$ cat config.mk
export PLATFORM = ihp-sg13g2
export DESIGN_NAME = countdown_ctrl
export DESIGN_NICKNAME = d
export VERILOG_FILES = /design/src/rtl/countdown_pkg.sv /design/src/rtl/bcd_down_cnt4.sv /design/src/rtl/countdown_ctrl.sv
export SDC_FILE = /design/constraint.sdc
export NUM_CORES = 1
export LEC_CHECK = 0
export ABC_CLOCK_PERIOD_IN_PS = 2000
export BUFFER_PORTS_ARGS = -buffer_cell sg13g2_buf_2
export CORE_MARGIN = 24
export CORE_UTILIZATION = 40
export CTS_CLUSTER_DIAMETER = 150
export DETAILED_ROUTE_END_ITERATION = 6
export PLACE_DENSITY_LB_ADDON = 0.2
export REMOVE_ABC_BUFFERS = 1
export SLEW_MARGIN = 15
export SYNTH_ARGS = -nofsm -noshare
export SYNTH_HDL_FRONTEND = slang
export SYNTH_SLANG_ARGS = --single-unit
$ cat constraint.sdc
create_clock -name CLK -period 2 [get_ports CLK]
set_input_delay 0.4 -clock CLK [delete_from_list [all_inputs] [get_ports CLK]]
set_output_delay 0.4 -clock CLK [all_outputs]
set_load 0.005 [all_outputs]
$ cat src/rtl/countdown_pkg.sv
// Shared types and helpers for the countdown timer: state encoding, digit count,
// nibble clamping and leading-zero blanking mask.
package countdown_pkg;

  typedef enum logic [1:0] {
    ST_IDLE  = 2'd0,
    ST_RUN   = 2'd1,
    ST_PAUSE = 2'd2,
    ST_DONE  = 2'd3
  } state_t;

  localparam int BCD_DIGITS = 4;
  localparam int BCD_W      = 4 * BCD_DIGITS;

  function automatic logic [3:0] clamp_nib(input logic [3:0] n);
    return (n > 4'd9) ? 4'd9 : n;
  endfunction

  function automatic logic [BCD_W-1:0] clamp_bcd(input logic [BCD_W-1:0] v);
    logic [BCD_W-1:0] r;
    r = '0;
    for (int i = 0; i < BCD_DIGITS; i++) begin
      r[4*i +: 4] = clamp_nib(v[4*i +: 4]);
    end
    return r;
  endfunction

  // LS digit always lit; a higher digit is lit once any digit at or above it is non-zero.
  function automatic logic [BCD_DIGITS-1:0] lz_mask(input logic [BCD_W-1:0] v);
    logic [BCD_DIGITS-1:0] m;
    logic                  seen;
    m    = '0;
    seen = 1'b0;
    for (int i = BCD_DIGITS - 1; i >= 1; i--) begin
      seen = seen | (v[4*i +: 4] != 4'd0);
      m[i] = seen;
    end
    m[0] = 1'b1;
    return m;
  endfunction

endpackage

$ cat src/rtl/bcd_down_cnt4.sv
// Purpose: next-value logic for a 4-digit BCD down counter (load > decrement > hold).
// Latency: combinational; the caller registers nxt. Backpressure: none, decrement at 0000 is suppressed.
module bcd_down_cnt4
  import countdown_pkg::*;
(
  input  logic [BCD_W-1:0] cur,
  input  logic             load,
  input  logic [BCD_W-1:0] load_val,
  input  logic             dec,
  output logic [BCD_W-1:0] nxt,
  output logic             one
);

  logic [BCD_W-1:0] dec_val;
  logic             borrow;
  logic             is_zero;

  // Ripple borrow from the LS digit: a zero digit wraps to 9 and passes the borrow upward.
  always_comb begin
    dec_val = cur;
    borrow  = 1'b1;
    for (int i = 0; i < BCD_DIGITS; i++) begin
      if (borrow) begin
        if (cur[4*i +: 4] == 4'd0) begin
          dec_val[4*i +: 4] = 4'd9;
        end else begin
          dec_val[4*i +: 4] = cur[4*i +: 4] - 4'd1;
          borrow            = 1'b0;
        end
      end
    end
  end

  assign is_zero = (cur == '0);
  assign one     = (cur == {{(BCD_W-4){1'b0}}, 4'd1});

  always_comb begin
    nxt = cur;
    if (load) begin
      nxt = load_val;
    end else if (dec && !is_zero) begin
      nxt = dec_val;
    end
  end

endmodule

$ cat src/rtl/countdown_ctrl.sv
// Purpose: countdown sequencing FSM (IDLE/RUN/PAUSE/DONE) with BCD time and digit blanking; COUNTDOWN_ALARM_BLINK_EN blinks DIG_EN in DONE.
// Latency: all outputs registered, one cycle after the causing TICK/pulse. Backpressure: none, pulses act on the cycle they arrive.
module countdown_ctrl
  import countdown_pkg::*;
#(
  parameter logic [15:0] DEFAULT_BCD = 16'h0060
) (
  input  logic        CLK,
  input  logic        CLR,
  input  logic        TICK,
  input  logic        START_STOP,
  input  logic        LOAD,
  input  logic [15:0] LOAD_BCD,
  output logic [15:0] BCD,
  output logic [3:0]  DIG_EN,
  output logic        RUNNING,
  output logic        DONE
);

  state_t           state_q, state_d;
  logic [BCD_W-1:0] bcd_q;
  logic [BCD_W-1:0] preset_q, preset_d;
  logic [3:0]       dig_en_q, dig_en_d;
  logic             running_q, done_q;

  logic             cnt_load;
  logic [BCD_W-1:0] cnt_load_val;
  logic             cnt_dec;
  logic [BCD_W-1:0] cnt_nxt;
  logic             cnt_one;
  logic [BCD_W-1:0] load_clamped;

  assign load_clamped = clamp_bcd(LOAD_BCD);

  bcd_down_cnt4 u_cnt (
    .cur      (bcd_q),
    .load     (cnt_load),
    .load_val (cnt_load_val),
    .dec      (cnt_dec),
    .nxt      (cnt_nxt),
    .one      (cnt_one)
  );

  // LOAD outranks START_STOP, which outranks TICK; a lower-priority pulse in the same cycle is dropped.
  always_comb begin
    state_d      = state_q;
    preset_d     = preset_q;
    cnt_load     = 1'b0;
    cnt_load_val = preset_q;
    cnt_dec      = 1'b0;
    if (LOAD) begin
      preset_d     = load_clamped;
      cnt_load     = 1'b1;
      cnt_load_val = load_clamped;
      state_d      = ST_IDLE;
    end else begin
      unique case (state_q)
        ST_IDLE: begin
          if (START_STOP && (bcd_q != '0)) begin
            state_d = ST_RUN;
          end
        end
        ST_RUN: begin
          if (START_STOP) begin
            state_d = ST_PAUSE;
          end else if (TICK) begin
            cnt_dec = 1'b1;
            if (cnt_one) begin
              state_d = ST_DONE;
            end
          end
        end
        ST_PAUSE: begin
          if (START_STOP) begin
            state_d = ST_RUN;
          end
        end
        ST_DONE: begin
          if (START_STOP) begin
            cnt_load = 1'b1;
            state_d  = ST_IDLE;
          end
        end
        default: state_d = ST_IDLE;
      endcase
    end
  end

  // DONE forces every digit lit; otherwise blanking follows the value being registered.
  always_comb begin
    dig_en_d = lz_mask(cnt_nxt);
    if (state_d == ST_DONE) begin
`ifdef COUNTDOWN_ALARM_BLINK_EN
      if (state_q != ST_DONE) begin
        dig_en_d = 4'b1111;
      end else if (TICK) begin
        dig_en_d = ~dig_en_q;
      end else begin
        dig_en_d = dig_en_q;
      end
`else
      dig_en_d = 4'b1111;
`endif
    end
  end

  always_ff @(posedge CLK) begin
    if (CLR) begin
      state_q   <= ST_IDLE;
      bcd_q     <= DEFAULT_BCD;
      preset_q  <= DEFAULT_BCD;
      dig_en_q  <= lz_mask(DEFAULT_BCD);
      running_q <= 1'b0;
      done_q    <= 1'b0;
    end else begin
      state_q   <= state_d;
      bcd_q     <= cnt_nxt;
      preset_q  <= preset_d;
      dig_en_q  <= dig_en_d;
      running_q <= (state_d == ST_RUN);
      done_q    <= (state_d == ST_DONE);
    end
  end

  assign BCD     = bcd_q;
  assign DIG_EN  = dig_en_q;
  assign RUNNING = running_q;
  assign DONE    = done_q;

endmodule
=== Yosys cells after proc, flatten, opt, wreduce, memory -nomap -nowiden ===
Index checks and enable logic that the tools add are counted.

* $add $sub $neg: 4
* $mul: 0
* Divide/modulo/power cells: 0
* Order comparisons: 4
* Equality and inequality tests: 6
* Shift operators: 0
* Mux-type cells: 35
* Bitwise logic cells: 2
* Reduce and logical (&&, ||, !) cells: 15

{| class="wikitable"
|+ Operators by type and width
! operator !! count
|-
| $mux W16 || 3
|-
| $mux W4 || 12
|-
| $eq A16 B1 Y1 const B || 1
|-
| $gt A4 B4 Y1 const B || 4
|-
| $logic_not A16 Y1 || 1
|-
| $logic_not A4 Y1 || 4
|-
| $reduce_bool A16 Y1 || 1
|-
| $sub A4 B1 Y4 const B || 4
|-
| $mux W2 || 7
|-
| $mux W1 || 12
|-
| $reduce_bool A4 Y1 || 3
|-
| $pmux W2 S4 || 1
|-
| $eq A2 B2 Y1 const B || 3
|-
| $eq A2 B1 Y1 const B || 2
|-
| $logic_and A1 B1 Y1 || 2
|-
| $logic_not A2 Y1 || 1
|-
| $or A1 B1 Y1 || 2
|-
| $reduce_bool A2 Y1 || 1
|-
| $reduce_or A2 Y1 || 1
|-
| $logic_not A1 Y1 || 1
|}

* Register bits: 40
* Latch bits: 0
* Bits in writable memories: 0
* Bits in read-only memories: 0
* Bits of input ports: 21
* Output and inout bits: 22
* Logic and storage cells: 74
* Memories kept: 0

=== Logic depth before layout (Yosys ltp) ===
Gate-level depths: netlist of run 1.

* Depth in word-level cells: 11
* Mapped depth: 8
* Mapped depth without buffers: 7

=== Modules after synthesis ===
A second synthesis of run 1 with hierarchy kept.

* Cells, all modules: 256
* Area, all modules: 4185.7 µm²

{| class="wikitable"
|+ Modules (own cells, without submodules)
! module !! times used !! cells each !! area an instance (µm²) !! seq. area each (µm²)
|-
| countdown_ctrl || 1 || 150 || 3077.2 || 1910.6
|-
| bcd_down_cnt4 || 1 || 106 || 1108.5 || 0.0
|}

=== Worst setup path after synthesis of run 1 ===
OpenSTA, ideal clock, no wires.

* Kind: input to register
* Start point: in LOAD
* End point: reg dig_en_q[1], in the netlist DIG_EN[1]
* Setup time: 133 ps
* Arrival time: 1448 ps
* Data required time: 1867 ps
* Slack: 418 ps
* Stages: 7
* Path buffers: 0
* Cell sequence: nor2_1 > nand4_1 > or4_1 > a221oi_1 > nand2_2 > nor4_2 > nand4_1

* Word-level cells in the longest chain between the ends: 7
* Elaborated cells between the ends (all ways): 14
* Those cells by class: 1 x eq/ne; 6 x mux; 2 x bitwise; 5 x reduce/logical

{| class="wikitable"
|+ RTL lines
! item !! line !! source
|-
| start: declaration || countdown_ctrl.sv:12 || <nowiki>input logic LOAD,</nowiki>
|-
| $mux W1 || countdown_ctrl.sv:51 || <nowiki>if (LOAD) begin</nowiki>
|-
| $logic_and A1 B1 Y1 || bcd_down_cnt4.sv:41 || <nowiki>end else if (dec && !is_zero) begin</nowiki>
|-
| $mux W16 || bcd_down_cnt4.sv:41 ||
|-
| $mux W16 || bcd_down_cnt4.sv:39 || <nowiki>if (load) begin</nowiki>
|-
| $reduce_bool A4 Y1 || countdown_pkg.sv:35 || <nowiki>seen = seen | (v[4*i +: 4] != 4'd0);</nowiki>
|-
| $or A1 B1 Y1 (2 in series) || countdown_pkg.sv:35 ||
|-
| end signal: assignment || countdown_ctrl.sv:112 || <nowiki>dig_en_q <= lz_mask(DEFAULT_BCD);</nowiki>
|-
| end signal: assignment || countdown_ctrl.sv:119 || <nowiki>dig_en_q <= dig_en_d;</nowiki>
|-
| end: declaration || countdown_ctrl.sv:23 || <nowiki>logic [3:0] dig_en_q, dig_en_d;</nowiki>
|}

Parallel ways exist; a longest one is shown, timed or not. The select of a mux whose other input is x is not followed.
A chain may end at the register's enable or synchronous reset.

=== Final worst setup path of run 1 ===
* Start point: reg bcd_q[1], in the netlist BCD[1]
* End point: reg dig_en_q[1], in the netlist DIG_EN[1]

* Word-level cells in the longest chain between the ends: 10
* Elaborated cells between the ends (all ways): 28
* Those cells by class: 2 x eq/ne; 14 x mux; 2 x bitwise; 10 x reduce/logical

{| class="wikitable"
|+ RTL lines
! item !! line !! source
|-
| start: declaration || countdown_ctrl.sv:21 || <nowiki>logic [BCD_W-1:0] bcd_q;</nowiki>
|-
| start signal: assignment || countdown_ctrl.sv:117 || <nowiki>bcd_q <= cnt_nxt;</nowiki>
|-
| parallel branches: the longest is 10 deep, another holds $eq A16 B1 Y1 || n/a ||
|}

Several ways; the timed one is not identified. The select of a mux whose other input is x is not followed.

==> results of run 1 <==
[synth_stat cells]
master	count	share of area
dfrbpq_1	39	0.49
nor2_1	39	0.073
and2_1	20	0.046
o21ai_1	20	0.046
inv_1	15	0.021
nand2_1	14	0.026
buf_1	12	0.022
a21oi_1	10	0.023
a22oi_1	10	0.028
mux2_1	8	0.037
a221oi_1	7	0.026
nand2b_1	6	0.014
nand4_1	6	0.017
nor3_1	6	0.014
nand3_1	5	0.012
nor4_1	5	0.014
and4_1	4	0.015
and3_1	3	0.0098
nor2b_1	3	0.0070
nor4_2	3	0.017
or2_1	3	0.0070
nand3b_1	2	0.0065
or3_1	2	0.0065
or4_1	2	0.0074
xnor2_1	2	0.0074
a21o_1	1	0.0033
nand2_2	1	0.0028
tiehi	1	0.0019
[cell families (layout without fill, tap and decap cells)]
logic type / count (synthesis) / in the layout / share of synthesized area
flip-flops: 39 / 39 / 0.490
other: 1 / 40 / 0.00186
AO/OA/AOI/OAI: 48 / 48 / 0.127
AND/OR/NAND/NOR: 124 / 124 / 0.294
multiplexers: 8 / 8 / 0.0372
XOR/XNOR: 2 / 2 / 0.00744
buffers and inverters: 27 / 85 / 0.0432
[per-layer routing]
| layer | GRT usage | wire (µm) |
|---|---|---|
| Metal2 | 0.120 | 4040 |
| Metal3 | 0.0855 | 3660 |
| Metal4 | 0 | 89 |
| Metal5 | 0 | 24 |
[worst max-delay path by stage]
stage / startpoint / end / slack, ps
after floorplan: LOAD / DIG_EN[1]$_SDFF_PP1_ / 140
after global placement: LOAD / DIG_EN[1]$_SDFF_PP1_ / 200
after detailed placement: LOAD / DIG_EN[1]$_SDFF_PP1_ / 170
after CTS: BCD[1]$_SDFFE_PP0P_ / DIG_EN[1]$_SDFF_PP1_ / 280
after global routing: BCD[1]$_SDFFE_PP0P_ / DIG_EN[1]$_SDFF_PP1_ / 130
final: BCD[1]$_SDFFE_PP0P_ / DIG_EN[1]$_SDFF_PP1_ / 300
[critical path, stage by stage, from the launching register on]
cell	delay [ps]
dfrbpq_1	240
nor4_2	230
nand4_1	190
or4_1	240
a221oi_1	230
nand2_2	110
nor4_2	190
nand4_1	130
[registers in the layout (all words and copies together), names as in the netlist]
| register | flops |
|---|---|
| RUNNING | 1 |
| DIG_EN | 3 |
| preset_q | 16 |
| DONE | 1 |
| BCD | 16 |
| state_q | 2 |
[stage by stage]
stage / utilization / setup WS, ps
floorplan: - / 140
global placement: 0.496 / 196
detailed placement: 0.496 / 167
CTS: 0.510 / 283
global route: 0.510 / 131
finish: 0.510 / 295
[cell type report]
type                       instances  area share
tie                               40      0.0612
sequential                        39       0.403
timing repair buffer              60       0.107
inverter                          15      0.0172
multi-input combinational        182       0.383
clock buffer                       9      0.0275
clock inverter                     1     0.00115
[where the power goes]
part,switching (W),internal (W)
Clock,0.000167,0.000166
Sequential,0.0000182,0.00109
Combinational,0.0000981,0.0000745
==> flow_summary_export.csv, run 1 <==
group,metric,value,unit
sta,slew_violations,0,
worst_hold_path,worstHoldStart,"CLR",
worst_setup_path,arrival,1800,ps
placed_design,placedCellCount,336,
sta,setup_violations,0,
worst_hold_path,min_path_cells,2,
cells_and_area,final_area,4740,µm²
synthesis,yosysSeqAreaShare,0.490,
worst_hold_path,min_path_type,"primary input to flop",
cts,path_clk_slew,40,ps
worst_hold_path,min_to,"preset_q[9]$_SDFF_PP0_",
sta,finalCritPeriodShare,0.852,
worst_setup_path,startpoint_type,"flop",
die,row_count,25,
outcome,outcome,"finished, final reports clean",
cts,clock_latency,230,ps
sta,drv_fanout,0,
global_routing,antenna_found_initial,0,
placed_design,place_congestion,0.494,
cells_and_area,layout_common_cells,"41 x buf_2, 40 x tiehi, 39 x dfrbpq_1, 39 x nor2_1",
worst_setup_path,worstReg2RegStart,"BCD[1]$_SDFFE_PP0P_",
global_routing,grt_usage,0.0504,
power,ir_drop,0.00253,V
cells_and_area,nFillCells,581,
drt,drt_first_pass_iters,4,
worst_setup_path,reg2reg_depth,7,
worst_setup_path,r2r-end,"DIG_EN[1]$_SDFF_PP1_",
sta,rsz0062_at_grt,"false",
worst_setup_path,endpoint_kind,"flop",
cells_and_area,final_common_cell,"buf_2",
die,dieArea,21500,µm²
die,die_h,147,µm
cts,cts_root_buffer,"buf_4",
global_routing,grt_max_degree,9,
cells_and_area,antenna_cells,0,
die,core_area,9300,µm²
drt,drtIter0Drc,117,
drt,routedWlPerCell,22.6,µm
sta,whs,337,ps
power,powerDensity,340,nW/µm²
synthesis,synth-seq-cells,39,
placed_design,place_area,4610,µm²
global_routing,grt_pass1_vias,1982,
cells_and_area,regArea,1910,µm²
cells_and_area,layout-drive-gt1-share,0.156,
worst_setup_path,critPathKind,"flop to flop",
sta,maxSlewHeadroom,0.845,
sta,final_hold_viol_count,0,
die,die_width,147,µm
synthesis,synth_warnings,1,
cts,cts_hold_repair.buffers,0,
cells_and_area,fin_nets,368,
die,ios,43,
sta,tns,0,ps
sta,worst_slew_pin_slew,389,ps
sta,clock_skew,3.64,ps
worst_setup_path,cp.required,2100,ps
job,drv_cap,0,
cells_and_area,multi_input_area,1820,µm²
cts,cts-htree-levels,3,
synthesis,synthDistinctLibCells,28,
synthesis,synth_area,3900,µm²
cts,numCtsBuffers,9,
drt,viasPerCell,5.61,
power,power_leakage,296,nW
placed_design,placement.io_buffers,41,
cts,cts_setup_buffers,0,
power,finalPower,0.00162,W
cts,clk_path_buf_depth,2,
sta,layout_min_cycle_time,1700,ps
cts,numClockSinks,39,
die,nWellTaps,0,
cells_and_area,syn2layout_area_growth,21.6,%
drt,routed_wl,7820,µm
global_routing,grt-ovfl-total,0,
sta,fmax,0.587,GHz
synthesis,synthesis.instances,249,
cts,cts_resized,0,
die,start_util,0.420,
worst_setup_path,rrSetupSlack,300,ps
drt,drcViolationCount,0,
worst_setup_path,cp_max_fo,7,
cells_and_area,final_cells,346,
synthesis,synth.avg_cell_area,15.7,µm²
drt,ant_nets,0,
cts,tritoncts,"built",
global_routing,grt_pass1_wl,12000,µm
placed_design,dp_hpwl,6310,µm
drt,via_count,1940,
Note: power is estimated with default switching activity, not from simulation.
==> run 2, diff against run 1 <==
--- a/config.mk
+++ b/config.mk
@@ -11,8 +11,9 @@
 export CORE_UTILIZATION = 40
 export CTS_CLUSTER_DIAMETER = 150
 export DETAILED_ROUTE_END_ITERATION = 6
-export PLACE_DENSITY_LB_ADDON = 0.2
+export PLACE_DENSITY = 0.6
 export REMOVE_ABC_BUFFERS = 1
+export SETUP_SLACK_MARGIN = 0.4
 export SLEW_MARGIN = 15
 export SYNTH_ARGS = -nofsm -noshare
 export SYNTH_HDL_FRONTEND = slang
==> run 2 against run 1 <==
  * Clock power grew 1%
  * Clock skew grew 1.8 ps
  * Largest cell class unchanged
  * Utilization grew 1.7 points
  * Die area is the same
  * Flip-flop and latch count is the same
  * Global-route usage grew 0.35 points
  * Highest routed layer unchanged
  * Critical path depth grew 2
  * Non-clock buffer count grew 12
  * Final area grew 3.3%
==> flow_summary_export.csv, run 2 (synthesis results as in run 1) <==
group,metric,value,unit
outcome,outcome,"finished, final reports clean",
die,core_area,9300,µm²
placed_design,dp_hpwl,6760,µm
cells_and_area,layout_common_cells,"42 x buf_2, 40 x tiehi, 36 x nor2_1, 32 x dfrbpq_1, 28 x buf_1",
sta,whs,331,ps
placed_design,placement.io_buffers,41,
cts,cts_root_buffer,"buf_4",
worst_setup_path,cp.required,2110,ps
cts,tritoncts,"built",
worst_setup_path,critPathMaxStageDelay,210,ps
power,powerDensity,334,nW/µm²
sta,worst_slew_pin_slew,230,ps
global_routing,grt_usage,0.0539,
sta,clock_skew,5.46,ps
die,start_util,0.420,
cts,clk_path_buf_depth,2,
cells_and_area,final_common_cell,"buf_2",
global_routing,grt_pass1_vias,2091,
power,ir_drop,0.00252,V
sta,layout_min_cycle_time,1510,ps
die,die_h,147,µm
cells_and_area,antenna_cells,0,
sta,tns,0,ps
worst_hold_path,min_path_type,"primary input to flop",
placed_design,place_congestion,0.492,
cells_and_area,syn2layout_area_growth,25.6,%
worst_setup_path,crit_slowest_cell,"dfrbpq_2",
die,ios,43,
cts,clock_latency,230,ps
job,drv_cap,0,
worst_setup_path,critPathKind,"flop to flop",
drt,drtIter0Drc,85,
cts,cts-htree-levels,3,
cts,numClockSinks,39,
worst_setup_path,cp_max_fo,5,
cells_and_area,fin_nets,380,
sta,drv_fanout,0,
die,dieArea,21500,µm²
drt,drt_first_pass_iters,4,
die,row_count,25,
cts,numCtsBuffers,9,
cells_and_area,nFillCells,579,
sta,maxSlewHeadroom,0.908,
drt,ant_nets,0,
cells_and_area,final_util,0.527,
worst_setup_path,cp_cell_sequence,"nor4_2 > nand4_1 > buf_2 > o21ai_1 > and4_1 > o21ai_1 > nor4_2 > buf_1 > nor2_1",
drt,routed_wl,8400,µm
global_routing,grt_pass1_wl,12900,µm
sta,setup_ws,487,ps
global_routing,antenna_found_initial,0,
die,die_width,147,µm
sta,finalCritPeriodShare,0.756,
sta,slew_violations,0,
sta,rsz0062_at_grt,"false",
drt,drcViolationCount,0,
power,power_leakage,287,nW
power,finalPower,0.00164,W
global_routing,grt-ovfl-total,0,
sta,final_hold_viol_count,0,
sta,setup_violations,0,
global_routing,grt_max_degree,9,
cells_and_area,layout-drive-gt1-share,0.201,
sta,fmax,0.661,GHz
drt,routedWlPerCell,23.5,µm
die,nWellTaps,0,
drt,via_count,2020,
placed_design,post-place-ws,130,ps
drt,viasPerCell,5.64,
worst_setup_path,arrival,1620,ps
worst_setup_path,startpoint_type,"flop",
cts,path_clk_slew,40,ps
worst_setup_path,endpoint_kind,"flop",
[run 2: changes by cell type in the layout (fill, tap and decap cells not counted), sizes merged]
cell / delta
buf: +12
[run 2: worst paths after layout]
path | startpoint | cells after the start | slack, ps | end
worst max-delay path | BCD[10]$_SDFF_PP0_ | 9 | 490 | DIG_EN[2]$_SDFF_PP0_
worst min-delay path | CLR | 2 | 330 | preset_q[10]$_SDFF_PP0_
worst max register to register | BCD[10]$_SDFF_PP0_ | 9 | 490 | DIG_EN[2]$_SDFF_PP0_
worst min register to register | preset_q[2]$_SDFF_PP0_ | 2 | 350 | preset_q[2]$_SDFF_PP0_
[run 2: area by class of cell]
type	instances	area [µm²]	area share
Sequential cell	39	1920	0.392
Timing Repair Buffer	72	613	0.125
Tie cell	40	290	0.0592
Inverter	15	81.6	0.0167
Multi-Input combinational cell	182	1860	0.379
Clock buffer	9	131	0.0267
Clock inverter	1	5.44	0.00111
[run 2: routing by layer]
| metal | routed length (µm) | part of all wire | global-route usage | vias to the layer above |
|---|---|---|---|---|
| Metal5 | 5 | 0.00059 | 0 | - |
| Metal4 | 169 | 0.020 | 0 | 2 |
| Metal3 | 3690 | 0.44 | 0.0904 | 37 |
| Metal2 | 4540 | 0.54 | 0.130 | 901 |
| Metal1 | - | - | - | 1080 |
[run 2: stage by stage]
stage | area (µm²) | instances
2_1_floorplan | 4100 | 276
3_3_place_gp | 4610 | 336
3_5_place_dp | 4610 | 336
4_1_cts | 4780 | 350
5_1_grt | 4900 | 358
6_report | 4900 | 358
[run 2: timing repair]
item	in CTS	in global routing
pin swaps	4	12
setup buffers	4	8
hold buffers	0	0
endpoints found under the setup margin	3	3
resized for setup	2	18
[run 2: worst max-delay path: cells and delay by family (launching register included)]
family	cells	cell delay, ps
compound gates	2	220
buf+inv	2	240
flops	1	210
simple gates	5	740
[run 2: power by group]
part	switching (W)	internal, W
Clock	0.000171	0.000166
Combinational	0.000105	0.0000811
Sequential	0.0000187	0.00109
==> run 3, diff against run 2 <==
--- a/config.mk
+++ b/config.mk
@@ -5,7 +5,8 @@
 export SDC_FILE = /design/constraint.sdc
 export NUM_CORES = 1
 export LEC_CHECK = 0
-export ABC_CLOCK_PERIOD_IN_PS = 2000
+export ABC_AREA = 1
+export ABC_CLOCK_PERIOD_IN_PS = 1450
 export BUFFER_PORTS_ARGS = -buffer_cell sg13g2_buf_2
 export CORE_MARGIN = 24
 export CORE_UTILIZATION = 40
==> constraint.sdc (replaced) <==
create_clock -name CLK -period 1.45 [get_ports CLK]
set_input_delay 0.29 -clock CLK [delete_from_list [all_inputs] [get_ports CLK]]
set_output_delay 0.29 -clock CLK [all_outputs]
set_load 0.005 [all_outputs]
==> run 3 against run 2 <==
  * Register-to-register slack worse by 470 ps
  * Combinational power up 73%
  * Highest routed layer unchanged
  * Count of clock-buffer cells in the layout unchanged
  * Synthesized area down 3.0%
  * Flip-flop and latch count unchanged
  * Critical path type unchanged
==> flow_summary_export.csv, run 3 <==
group,metric,value,unit
outcome,outcome,"finished, final reports clean",
sta,setup_violations,0,
sta,layout_min_cycle_time,1430,ps
worst_setup_path,cp.required,1560,ps
cts,tritoncts,"built",
worst_setup_path,critPathKind,"flop to flop",
worst_setup_path,startpoint_type,"flop",
worst_hold_path,min_path_type,"primary input to flop",
sta,whs,266,ps
global_routing,grt_max_degree,9,
synthesis,synth-seq-cells,39,
cts,numCtsBuffers,9,
die,start_util,0.413,
synthesis,synth_compound_area_frac,0.129,
sta,clock_skew,7.22,ps
die,die_width,145,µm
die,nWellTaps,0,
power,swShare,0.191,
placed_design,place_congestion,0.511,
power,power_frac_comb,0.139,
synthesis,post_synth_mux_area_share,0,
synthesis,synth_warnings,1,
cells_and_area,nFillCells,536,
sta,finalCritPeriodShare,0.989,
synthesis,synth_comb_area_leader,"simple AND/OR/NAND/NOR gates",
synthesis,synth_area_leaders,"dfrbpq_1 50%, nor2_1 9.6%, nand2_1 8.4%",
power,ir_drop,0.00453,V
synthesis,yosysSeqAreaShare,0.505,
cts,numClockSinks,39,
cells_and_area,fin_nets,471,
die,die_h,145,µm
global_routing,grt_usage,0.0576,
job,drv_cap,0,
synthesis,post-synth-top-count-cell,"nor2_1",
sta,fmax,0.697,GHz
sta,drv_fanout,0,
sta,worst_slew_pin_slew,215,ps
power,clkPwrFrac,0.204,
global_routing,grt_pass1_vias,2256,
drt,ant_nets,0,
worst_setup_path,path_buf_inv,4,
placed_design,place_area,4870,µm²
synthesis,synthTopCellsByCount,"50 x nor2_1, 44 x nand2_1, 39 x dfrbpq_1",
sta,slew_violations,0,
cells_and_area,final_area,5500,µm²
cts,cts-htree-levels,3,
synthesis,yosys_most_used_dff,"dfrbpq_1",
drt,drtIter0Drc,131,
synthesis,synth_area,3790,µm²
drt,routedWlPerCell,19.7,µm
placed_design,dp_hpwl,6420,µm
die,ios,43,
cts,clock_latency,230,ps
die,core_area,9160,µm²
synthesis,synthesis.instances,269,
cts,cts_hold_repair.buffers,0,
worst_setup_path,crit_top_cell,"nand2_2",
cells_and_area,layout-drive-gt1-share,0.283,
placed_design,placedCellCount,406,
power,p_switching,0.000443,W
power,powerDensity,423,nW/µm²
worst_setup_path,cp_top_family,"simple AND/OR/NAND/NOR gates",
die,row_count,25,
synthesis,synth.avg_cell_area,14.1,µm²
synthesis,synth-simple-area-share,0.297,
power,finalPower,0.00232,W
global_routing,grt-ovfl-total,0,
cts,cts_root_buffer,"buf_4",
global_routing,antenna_found_initial,0,
drt,drt_first_pass_iters,4,
sta,setup_ws,16.0,ps
drt,viasPerCell,4.95,
worst_setup_path,arrival,1550,ps
worst_setup_path,cp_cell_sequence,"nor2_2 > nand2_2 > nor2_2 > nand2_2 > nand3_1 > buf_4 > buf_1 > inv_2 > nand2_2 > buf_1 > nor2_1 > nor2_1 > a22oi_1 > nor3_2 > nand3_1",
synthesis,synthDistinctLibCells,27,
cells_and_area,final_common_cell,"buf_1",
global_routing,grt_pass1_wl,13600,µm
sta,final_hold_viol_count,0,
power,p_int,0.00188,W
power,power_leakage,250,nW
worst_setup_path,crit_slowest_cell,"dfrbpq_1",
placed_design,placement.io_buffers,41,
drt,routed_wl,8840,µm
cells_and_area,layout_common_cells,"82 x buf_1, 55 x buf_2, 40 x tiehi, 35 x dfrbpq_1, 34 x nor2_1",
cts,clk_path_buf_depth,2,
cells_and_area,final_cells,449,
drt,drcViolationCount,0,
cts,path_clk_slew,40,ps
synthesis,synthXorXnorAreaFrac,0.00383,
cells_and_area,syn2layout_area_growth,45.2,%
placed_design,post-place-ws,-84.1,ps
drt,via_count,2222,
synthesis,yosysTopAreaCellShare,0.505,
sta,maxSlewHeadroom,0.914,
worst_setup_path,cp_max_fo,4,
synthesis,yosys.area.top_type,"dfrbpq_1",
sta,rsz0062_at_grt,"true",
power,p_seq_frac,0.657,
cells_and_area,antenna_cells,0,
worst_setup_path,endpoint_kind,"flop",
die,dieArea,21100,µm²
worst_setup_path,critPathMaxStageDelay,180,ps
run 3: cell types whose count changed after synthesis, moves of 8 or more:
cell     delta
nor2_1     +11
nand2_1    +30
mux2_1      -8
inv_1      +13
and2_1     -16
nand3_1    +11
run 3: power by group through the flow:
stage / Combinational, W / Clock (W) / Sequential, W
after floorplan: 0.000130 / 0 / 0.00154
final: 0.000323 / 0.000475 / 0.00153
after global placement: 0.000269 / 0 / 0.00154
after detailed placement: 0.000271 / 0 / 0.00154
after CTS: 0.000303 / 0.000498 / 0.00152
after global routing: 0.000366 / 0.000543 / 0.00153
run 3: worst min-delay path: cells and delay by family:
kind,cells,cell delay [ps]
AO/OA/AOI/OAI,1,70
buffers and inverters,1,60
AND/OR/NAND/NOR,1,40
run 3: metrics by stage:
step / setup TNS [ps] / util
2_1_floorplan: -653 / -
5_1_grt: -366 / 0.600
3_3_place_gp: -217 / 0.532
3_5_place_dp: -141 / 0.532
6_report: 0 / 0.600
4_1_cts: 0 / 0.580
run 3: cells by family after synthesis:
| logic type | after synthesis |
|---|---|
| other cells | 1 |
| compound gates | 49 |
| flops | 39 |
| xor+xnor | 1 |
| buf+inv | 40 |
| simple gates | 139 |
run 3: final timing paths:
| path | start | endpoint | slack [ps] | depth (start not counted) |
|---|---|---|---|---|
| max | BCD[7]$_SDFF_PP0_ | DIG_EN[1]$_SDFF_PP1_ | 20 | 15 |
| min | LOAD_BCD[2] | preset_q[2]$_SDFF_PP0_ | 270 | 3 |
| min reg2reg | preset_q[0]$_SDFF_PP0_ | preset_q[0]$_SDFF_PP0_ | 330 | 2 |
| max reg2reg | BCD[7]$_SDFF_PP0_ | DIG_EN[1]$_SDFF_PP1_ | 20 | 15 |
run 3: cell type report:
type | instances | area, µm² | share of cell area
Sequential cell | 39 | 1920 | 0.349
Clock inverter | 1 | 5.44 | 0.000990
Timing Repair Buffer | 141 | 1170 | 0.213
Multi-Input combinational cell | 189 | 1790 | 0.326
Clock buffer | 9 | 131 | 0.0238
Tie cell | 40 | 290 | 0.0528
Inverter | 30 | 189 | 0.0343
run 3: what timing repair did:
action                                  in CTS  in global routing
endpoints found under the setup margin      22                 24
pin swaps                                   25                 23
hold endpoints to repair                     0                  0
resized for setup                           31                 32
setup buffers                               25                  8
run 3: metal layers:
metal   global-route usage  vias to the layer above  routed length [µm]  share of wire
Metal1                   -                     1220                   -              -
Metal2               0.143                      945                4660           0.53
Metal3              0.0914                       55                3770           0.43
Metal4             0.00215                        2                 397          0.045
Metal5                   0                        -                   9         0.0010
